$ cat config.mk
export PLATFORM = ihp-sg13g2
export DESIGN_NAME = egress_rr_drain
export DESIGN_NICKNAME = d
export VERILOG_FILES = /design/src/rtl/egress_rr_drain.sv
export SDC_FILE = /design/constraint.sdc
export NUM_CORES = 1
export LEC_CHECK = 0
export BUFFER_PORTS_ARGS = -buffer_cell sg13g2_buf_2
export CORE_MARGIN = 30
export CORE_UTILIZATION = 40
export CTS_BUF_LIST = sg13g2_buf_4
export DETAILED_ROUTE_END_ITERATION = 10
export HOLD_SLACK_MARGIN = 0.15
export MAX_ROUTING_LAYER = Metal4
export SYNTH_ARGS = -nofsm -noshare
export SYNTH_HDL_FRONTEND = slang
export SYNTH_SLANG_ARGS = --single-unit
$ cat constraint.sdc
create_clock -name clk -period 1.99 [get_ports clk]
set_input_delay 0.398 -clock clk [delete_from_list [all_inputs] [get_ports clk]]
set_output_delay 0.398 -clock clk [all_outputs]
set_load 0.005 [all_outputs]
$ cat src/rtl/egress_rr_drain.sv
// Round-robin drain of switch output FIFOs 4..7 into one valid/ready stream, with per-FIFO delivery counters.
// Pop-to-data_out latency is 2 cycles; a stall parks at most one word in the skid and stops popping until it drains.
module egress_rr_drain #(
    parameter int data_width = 10,
    parameter int cnt_width  = 8
) (
    input  logic                  clk,
    input  logic                  reset,
    input  logic [3:0]            fifo_empty,
    input  logic [data_width-1:0] fifo_data0,
    input  logic [data_width-1:0] fifo_data1,
    input  logic [data_width-1:0] fifo_data2,
    input  logic [data_width-1:0] fifo_data3,
    output logic                  pop0,
    output logic                  pop1,
    output logic                  pop2,
    output logic                  pop3,
    output logic [data_width-1:0] data_out,
    output logic                  valid_out,
    input  logic                  ready_out,
    output logic [1:0]            src_out,
    input  logic                  cnt_req,
    input  logic [1:0]            cnt_sel,
    output logic [cnt_width-1:0]  cnt_data,
    output logic                  cnt_valid,
    output logic                  idle
);

    logic [1:0]            r_last_grant;
    logic                  r_inflight;
    logic [1:0]            r_inflight_src;
    logic                  r_skid_vld;
    logic [data_width-1:0] r_skid_dat;
    logic [1:0]            r_skid_src;
    logic                  r_out_vld;
    logic [data_width-1:0] r_out_dat;
    logic [1:0]            r_out_src;
    logic [cnt_width-1:0]  r_cnt [4];
    logic [cnt_width-1:0]  r_cnt_data;
    logic                  r_cnt_valid;

    logic                  w_xfer;
    logic                  w_out_free;
    logic                  w_pop_en;
    logic [1:0]            w_grant;
    logic                  w_found;
    logic [3:0]            w_pop;
    logic [data_width-1:0] w_in_dat;

    assign w_xfer     = r_out_vld & ready_out;
    assign w_out_free = ~r_out_vld | ready_out;
    // Popping only with an empty skid is what bounds the skid to a single word.
    assign w_pop_en   = reset & ~r_skid_vld & w_out_free & ~(&fifo_empty);

    always_comb begin
        w_grant = r_last_grant;
        w_found = 1'b0;
        for (int k = 1; k <= 4; k++) begin
            if (!w_found && !fifo_empty[r_last_grant + 2'(k)]) begin
                w_found = 1'b1;
                w_grant = r_last_grant + 2'(k);
            end
        end
    end

    assign w_pop = w_pop_en ? (4'b0001 << w_grant) : 4'b0000;
    assign pop0  = w_pop[0];
    assign pop1  = w_pop[1];
    assign pop2  = w_pop[2];
    assign pop3  = w_pop[3];

    always_comb begin
        case (r_inflight_src)
            2'd0:    w_in_dat = fifo_data0;
            2'd1:    w_in_dat = fifo_data1;
            2'd2:    w_in_dat = fifo_data2;
            default: w_in_dat = fifo_data3;
        endcase
    end

    always_ff @(posedge clk or negedge reset) begin
        if (!reset) begin
            r_last_grant   <= 2'd3;
            r_inflight     <= 1'b0;
            r_inflight_src <= 2'd0;
            r_skid_vld     <= 1'b0;
            r_skid_dat     <= '0;
            r_skid_src     <= 2'd0;
            r_out_vld      <= 1'b0;
            r_out_dat      <= '0;
            r_out_src      <= 2'd0;
            r_cnt_data     <= '0;
            r_cnt_valid    <= 1'b0;
            for (int i = 0; i < 4; i++) begin
                r_cnt[i] <= '0;
            end
        end else begin
            r_inflight <= w_pop_en;
            if (w_pop_en) begin
                r_inflight_src <= w_grant;
                r_last_grant   <= w_grant;
            end

            if (r_skid_vld) begin
                if (w_xfer) begin
                    r_out_dat  <= r_skid_dat;
                    r_out_src  <= r_skid_src;
                    r_skid_vld <= r_inflight;
                    if (r_inflight) begin
                        r_skid_dat <= w_in_dat;
                        r_skid_src <= r_inflight_src;
                    end
                end
            end else if (r_inflight) begin
                if (w_out_free) begin
                    r_out_vld <= 1'b1;
                    r_out_dat <= w_in_dat;
                    r_out_src <= r_inflight_src;
                end else begin
                    r_skid_vld <= 1'b1;
                    r_skid_dat <= w_in_dat;
                    r_skid_src <= r_inflight_src;
                end
            end else if (w_xfer) begin
                r_out_vld <= 1'b0;
            end

            if (w_xfer) begin
                r_cnt[r_out_src] <= r_cnt[r_out_src] + {{(cnt_width-1){1'b0}}, 1'b1};
            end

            // Reads see the counter before any increment landing on the same edge.
            r_cnt_valid <= cnt_req;
            if (cnt_req) begin
                r_cnt_data <= r_cnt[cnt_sel];
            end
        end
    end

    assign data_out  = r_out_dat;
    assign valid_out = r_out_vld;
    assign src_out   = r_out_src;
    assign cnt_data  = r_cnt_data;
    assign cnt_valid = r_cnt_valid;
    assign idle      = (&fifo_empty) & ~r_inflight & ~r_skid_vld & ~r_out_vld;

endmodule

==> flow_summary_export.csv, run 1 <==
group,metric,value,unit
floorplan,tapcell.inserted,0,
critical_path,regToRegSetupSlack,0.36,ns
drt,firstDrtPassIters,4,
clocking,post_cts.resized_instances,0,
layout,num-nets-final,526,
critical_path,cp-endpoint,"pop0",
place,numPlacedInstances,457,
layout,flow.area_growth_from_synthesis,13.0,%
synth,synth_area,0.00725,mm2
drt,dr_total_vias,3116,
floorplan,die_width,195,um
place,place_hpwl,11300,um
critical_path,critical_path_start,"r_last_grant[1]$_DFFE_PN1P_",
sta,finalCriticalPeriod,1.72,ns
synth,netlist_instances,371,
critical_path,crit_path_max_incr_delay,0.22,ns
critical_path,crit_path_end_kind,"output pin",
sta,maximum_clock_frequency,581,MHz
clocking,clk_pin_slew_worst_paths,0.04,ns
global_route,global_route_usage_over_all_layers,7.00,%
sta,worstMarginPinSlew,0.394,ns
layout,fill_cells,1034,
global_route,grt_max_degree,17,
sta,final-setup-viol-count,0,
outcome,outcome,"finished with violations",
clocking,clock_tree.root_cell,"buf_4",
global_route,first_global_vias,3271,
clocking,htree_num_levels,4,
clocking,cts_buffer_depth,2,
flow_run,timing.max_cap.violations,0,
layout,drive_above_1_share,19.9,%
sta,setup_total_negative_slack,0,ns
layout,post_layout_nonfiller_instances,482,
floorplan,floorplan.rows,35,
critical_path,reg2reg_to,"r_cnt[7]$_DFFE_PN0P_",
power_and_ir_drop,worst_ir_drop_vdd,0.00822,V
critical_path,worstPathBufferInverterCount,2,
synth,synth.net_count,421,
clocking,number_of_buffers_inserted_for_hold_repair_after_clock_tree_synthesis,0,
critical_path,path_depth,6,
synth,ys_ff_latch,72,
place,globalplace.congestion,0.722,
critical_path,startpoint_type,"flop",
drt,drt-total-wl,14300,um
power_and_ir_drop,powerDensity,590,mW/mm2
critical_path,critical_path.cell_chain,"buf_1 > nor2_1 > o21ai_1 > nand3_1 > nor3_1 > buf_2",
clocking,clock_sinks,72,
layout,final_common_cell,"buf_2",
synth,synth.yosys.seq_area_share,48.6,%
floorplan,ioPinCount,77,
clocking,cts_setup_buffers,0,
drt,final_antenna_net_count,0,
layout,mostFrequentLayoutCells,"79 x buf_2, 72 x dfrbpq_1, 49 x nand2_1",
sta,timing.final.crit_share,86.5,%
drt,post_route_drc,0,
drt,drt_iter0_drc,123,
sta,maxSlewHeadroom,84.3,%
floorplan,die_area,0.0379,mm2
critical_path,worst-setup-path-type,"flop to output pin",
hold_path,class_of_the_worst_hold_path,"flop to flop",
sta,rsz0062_at_grt,"false",
sta,fanout_violations,1,
synth,synth-warning-count,1,
critical_path,worst_path_dominant_cell_family,"simple AND/OR/NAND/NOR gates",
global_route,grt_first_pass_wirelength,22000,um
critical_path,worst-path-max-fanout,5,
floorplan,design.core.area,0.0178,mm2
critical_path,worst_r2r_startpoint,"src_out[0]$_DFFE_PN0P_",
global_route,grt-ovfl-total,0,
critical_path,worst_r2r_path_depth,5,
outcome,failed_checks,"max-fanout violations",
power_and_ir_drop,power_leakage,643,nW
drt,routed_wire_length_per_instance,29.6,um
floorplan,initial_core_util,40.8,%
critical_path,cp.arrival,1.32,ns
sta,final_max_slew_viol_count,0,
clocking,insertion_delay,0.29,ns
drt,route.detailed.vias_per_inst,6.46,
critical_path,timing.critical_path.required,1.59,ns
layout,antenna_cells,0,
sta,timing_hold_violations_final,0,
floorplan,floorplan.die.height,195,um
global_route,antenna_violations_before_repair,0,
place,portBuffers,76,
sta,max_clock_skew,0.00527,ns
critical_path,worst_path_max_delay_cell,"dfrbpq_1",
clocking,tritoncts,"built",
synth,synthDistinctLibCells,30,
clocking,numCtsBuffers,17,
synth,syn_area_per_cell,19.6,um2
cells in the mapped netlist:
cell	n	share of area, %
nand3b_1	2	0.35
nor2_1	5	0.50
buf_16	1	0.63
dfrbpq_1	72	49
a21o_1	1	0.18
a21oi_1	14	1.8
nand2_1	49	4.9
buf_1	18	1.8
mux2_1	24	6.0
xnor2_1	2	0.40
nor3_1	3	0.38
and2_1	17	2.1
a22oi_1	1	0.15
or4_1	12	2.4
buf_2	10	1.3
and3_1	1	0.18
inv_1	16	1.2
xor2_1	2	0.40
o21ai_1	48	6.0
nand4_1	3	0.45
buf_8	2	0.65
nor2b_1	3	0.38
and4_1	1	0.20
buf_4	4	0.80
nor4_1	10	1.5
mux4_1	26	14
nand2b_1	4	0.50
a221oi_1	2	0.40
or2_1	2	0.25
nand3_1	16	2.0
cells by family after synthesis:
logic type / Yosys count / synth area share [%]
AO/OA/AOI/OAI: 66 / 8.48
XOR/XNOR: 4 / 0.800
buffers and inverters: 51 / 6.33
flip-flops: 72 / 48.6
multiplexers: 50 / 19.7
AND/OR/NAND/NOR: 128 / 16.1
flip-flops by register name, indices dropped and copies added (netlist names):
register,flops
r_cnt,32
data_out,10
r_skid_dat,10
cnt_data,8
r_inflight_src,2
r_last_grant,2
r_skid_src,2
src_out,2
cnt_valid,1
r_inflight,1
r_skid_vld,1
valid_out,1
metal layers:
| layer | track usage [%] | part of all wire, % | wire length, um | vias to the layer above |
|---|---|---|---|---|
| Metal5 | - | 0 | 0 | - |
| Metal4 | 0 | 1.0 | 144 | 0 |
| Metal3 | 8.98 | 51 | 7220 | 41 |
| Metal2 | 11.5 | 48 | 6920 | 1430 |
| Metal1 | - | - | - | 1645 |
worst min-delay path by stage:
| stage | from | end | slack, ns | depth (start not counted) |
|---|---|---|---|---|
| after floorplan | data_out[0]$_DFFE_PN0P_ | data_out[0]$_DFFE_PN0P_ | 0.27 | 2 |
| after global placement | data_out[4]$_DFFE_PN0P_ | data_out[4]$_DFFE_PN0P_ | 0.27 | 2 |
| after detailed placement | data_out[8]$_DFFE_PN0P_ | data_out[8]$_DFFE_PN0P_ | 0.28 | 2 |
| after CTS | data_out[8]$_DFFE_PN0P_ | data_out[8]$_DFFE_PN0P_ | 0.29 | 2 |
| after global routing | data_out[3]$_DFFE_PN0P_ | data_out[3]$_DFFE_PN0P_ | 0.31 | 2 |
| final | data_out[8]$_DFFE_PN0P_ | data_out[8]$_DFFE_PN0P_ | 0.29 | 2 |
stage by stage:
stage               total power (W)  hold slack, ns  setup slack (ns)  instance area, um2  util (%)
floorplan                   0.00387           0.270             0.475                7250         -
global placement            0.00417           0.274             0.425                7900      44.4
detailed placement          0.00421           0.278             0.399                7900      44.4
CTS                         0.00487           0.292             0.250                8190      46.1
global route                0.00509           0.306             0.109                8190      46.1
finish                      0.00483           0.287             0.269                8190      46.1
final cells by class:
cell class	instances	area [um2]	area share, %
repair buffers	121	1020	12.5
inverters	16	87.1	1.06
flip-flops and latches	72	3530	43.0
clock inverters	8	43.5	0.531
multi-input cells	248	3270	39.9
clock buffers	17	247	3.01
worst register-to-register path, delay by kind of cell (launching register included):
| kind | cells | stage delay [ns] |
|---|---|---|
| buffers and inverters | 1 | 0.27 |
| flip-flops | 1 | 0.31 |
| multiplexers | 1 | 0.31 |
| AND/OR/NAND/NOR | 3 | 0.63 |
report_power, final:
part | internal (W) | total (W) | switching (W)
logic | 0.000800 | 0.00145 | 0.000655
clock network | 0.000323 | 0.000658 | 0.000335
registers | 0.00251 | 0.00272 | 0.000214
total | 0.00363 | 0.00483 | 0.00120
Power figures use the tool's default switching activity.
==> run 2: changes to the inputs <==
- clock period: 1.99 -> 1.7 ns (I/O delays scaled with it)
==> run 2 against run 1 <==
Net effect:
- the flow still finishes with violations (max-fanout violations)
- clock skew decreased by 0.0012 ns
- critical path depth is 1 higher
- cell count up 2.1%
- setup slack worse by 0.15 ns
- die area unchanged
- via count rose by 0.93%
- routed wire length up 1.9%
- total power up 18%
- clock-buffer cell count unchanged
- utilization increased by 0.58 points
- clock power up 14%
==> flow_summary_export.csv, run 2 (synthesized netlist as in run 1, its figures left out) <==
group,metric,value,unit
clocking,number_of_buffers_inserted_for_hold_repair_after_clock_tree_synthesis,0,
critical_path,crit_path_end_kind,"output pin",
power_and_ir_drop,power_leakage,639,nW
critical_path,path_depth,7,
global_route,grt_first_pass_wirelength,23000,um
critical_path,crit_path_max_incr_delay,0.22,ns
floorplan,floorplan.rows,35,
critical_path,cp.arrival,1.24,ns
sta,timing.final.crit_share,92.7,%
sta,timing_hold_violations_final,0,
sta,setup_total_negative_slack,0,ns
clocking,numCtsBuffers,17,
layout,post_layout_nonfiller_instances,492,
place,portBuffers,76,
layout,flow.area_growth_from_synthesis,14.4,%
clocking,clock_tree.root_cell,"buf_4",
critical_path,worst-setup-path-type,"flop to output pin",
critical_path,critical_path.cell_chain,"buf_1 > nor2_1 > o21ai_1 > nand3_1 > buf_1 > and2_1 > buf_2",
drt,firstDrtPassIters,4,
drt,post_route_drc,0,
drt,final_antenna_net_count,0,
hold_path,class_of_the_worst_hold_path,"input port to flop",
critical_path,worst_path_max_delay_cell,"dfrbpq_1",
critical_path,timing.critical_path.required,1.36,ns
power_and_ir_drop,worst_ir_drop_vdd,0.00856,V
layout,num-nets-final,536,
global_route,global_route_usage_over_all_layers,7.17,%
global_route,grt_max_degree,17,
floorplan,tapcell.inserted,0,
sta,worstMarginPinSlew,0.332,ns
critical_path,startpoint_type,"flop",
sta,final-setup-viol-count,0,
layout,drive_above_1_share,19.7,%
floorplan,die_area,0.0379,mm2
sta,rsz0062_at_grt,"false",
drt,dr_total_vias,3145,
outcome,outcome,"finished with violations",
sta,final_max_slew_viol_count,0,
place,globalplace.congestion,0.720,
global_route,first_global_vias,3414,
clocking,insertion_delay,0.28,ns
critical_path,worst_r2r_path_depth,6,
outcome,failed_checks,"max-fanout violations",
sta,fanout_violations,1,
drt,drt_iter0_drc,109,
floorplan,ioPinCount,77,
clocking,htree_num_levels,4,
sta,worst_slack,0.124,ns
layout,register_bank_with_the_most_flops,"r_cnt",
sta,maxSlewHeadroom,86.8,%
floorplan,initial_core_util,40.8,%
layout,utilization,46.7,%
drt,route.detailed.vias_per_inst,6.39,
layout,final_common_cell,"buf_2",
drt,drt-total-wl,14500,um
layout,antenna_cells,0,
floorplan,design.core.area,0.0178,mm2
sta,max_clock_skew,0.00407,ns
global_route,antenna_violations_before_repair,0,
clocking,clk_pin_slew_worst_paths,0.04,ns
layout,number_of_flip_flops_under_the_largest_register_name,32,
sta,finalCriticalPeriod,1.58,ns
place,place_hpwl,11700,um
drt,routed_wire_length_per_instance,29.6,um
critical_path,worstPathBufferInverterCount,3,
hold_path,min_path_cells,2,
flow_run,timing.max_cap.violations,0,
layout,mostFrequentLayoutCells,"77 x buf_2, 72 x dfrbpq_1, 52 x buf_1",
floorplan,floorplan.die.height,195,um
critical_path,critPathMostFrequentCell,"buf_1",
critical_path,worst-path-max-fanout,5,
sta,maximum_clock_frequency,635,MHz
floorplan,die_width,195,um
clocking,cts_buffer_depth,2,
global_route,grt-ovfl-total,0,
place,dp_slack,0.225,ns
clocking,tritoncts,"built",
place,numPlacedInstances,463,
power_and_ir_drop,powerDensity,689,mW/mm2
critical_path,worst_path_dominant_cell_family,"buffers and inverters",
clocking,clock_sinks,72,
run 2: cell types whose count changed in the layout (fill, tap and decap cells not counted):
cell and change:
inv_1 -1, buf_2 -2, buf_1 +10, buf_8 +2, inv_2 +1
run 2: final cells by class:
| type | count | area (um2) |
|---|---|---|
| clock buffers | 17 | 247 |
| inverters | 16 | 88.9 |
| multi-input cells | 248 | 3270 |
| flip-flops and latches | 72 | 3530 |
| repair buffers | 131 | 1120 |
| fillers | 1028 | 9480 |
| clock inverters | 8 | 43.5 |
run 2: stage by stage:
stage	cell area (um2)	total power, W	hold slack (ns)
detailed placement	7980	0.00499	0.276
global route	8300	0.00602	0.267
global placement	7980	0.00495	0.276
floorplan	7250	0.00453	0.270
finish	8300	0.00571	0.271
CTS	8270	0.00575	0.262
run 2: where the power goes:
part | internal, W | switching, W | total, W
clock | 0.000377 | 0.000375 | 0.000752
sequential | 0.00294 | 0.000278 | 0.00321
combinational | 0.000989 | 0.000758 | 0.00175
total | 0.00430 | 0.00141 | 0.00571
run 2: what timing repair did:
item                                    CTS  global route
setup buffers                             0             4
gates resized for setup                   0             1
endpoints found under the setup margin    0             4
run 2: routing by layer:
| layer | global-route usage, % | vias to the layer above | routed length, um |
|---|---|---|---|
| Metal1 | - | 1664 | - |
| Metal2 | 11.6 | 1433 | 7050 |
| Metal3 | 9.31 | 48 | 7260 |
| Metal4 | 0 | 0 | 239 |
| Metal5 | - | - | 0 |
run 2: worst register-to-register path, stage delays in order (launching register included):
cell and delay [ns]:
dfrbpq_1 0.39, mux4_1 0.30, nand4_1 0.12, buf_1 0.16
buf_1 0.15, or4_1 0.22, nand3_1 0.05
run 2: worst paths after layout:
kind,startpoint,slack [ns],end
max in group asynchronous,reset,0.68,r_cnt[14]$_DFFE_PN0P_
hold / removal,ready_out,0.27,r_skid_vld$_DFF_PN0_
setup / recovery,r_last_grant[1]$_DFFE_PN1P_,0.12,pop3
min in group asynchronous,reset,0.30,r_skid_dat[3]$_DFFE_PN0P_
hold reg to reg,data_out[5]$_DFFE_PN0P_,0.29,data_out[5]$_DFFE_PN0P_
setup reg to reg,src_out[0]$_DFFE_PN0P_,0.19,r_cnt[23]$_DFFE_PN0P_
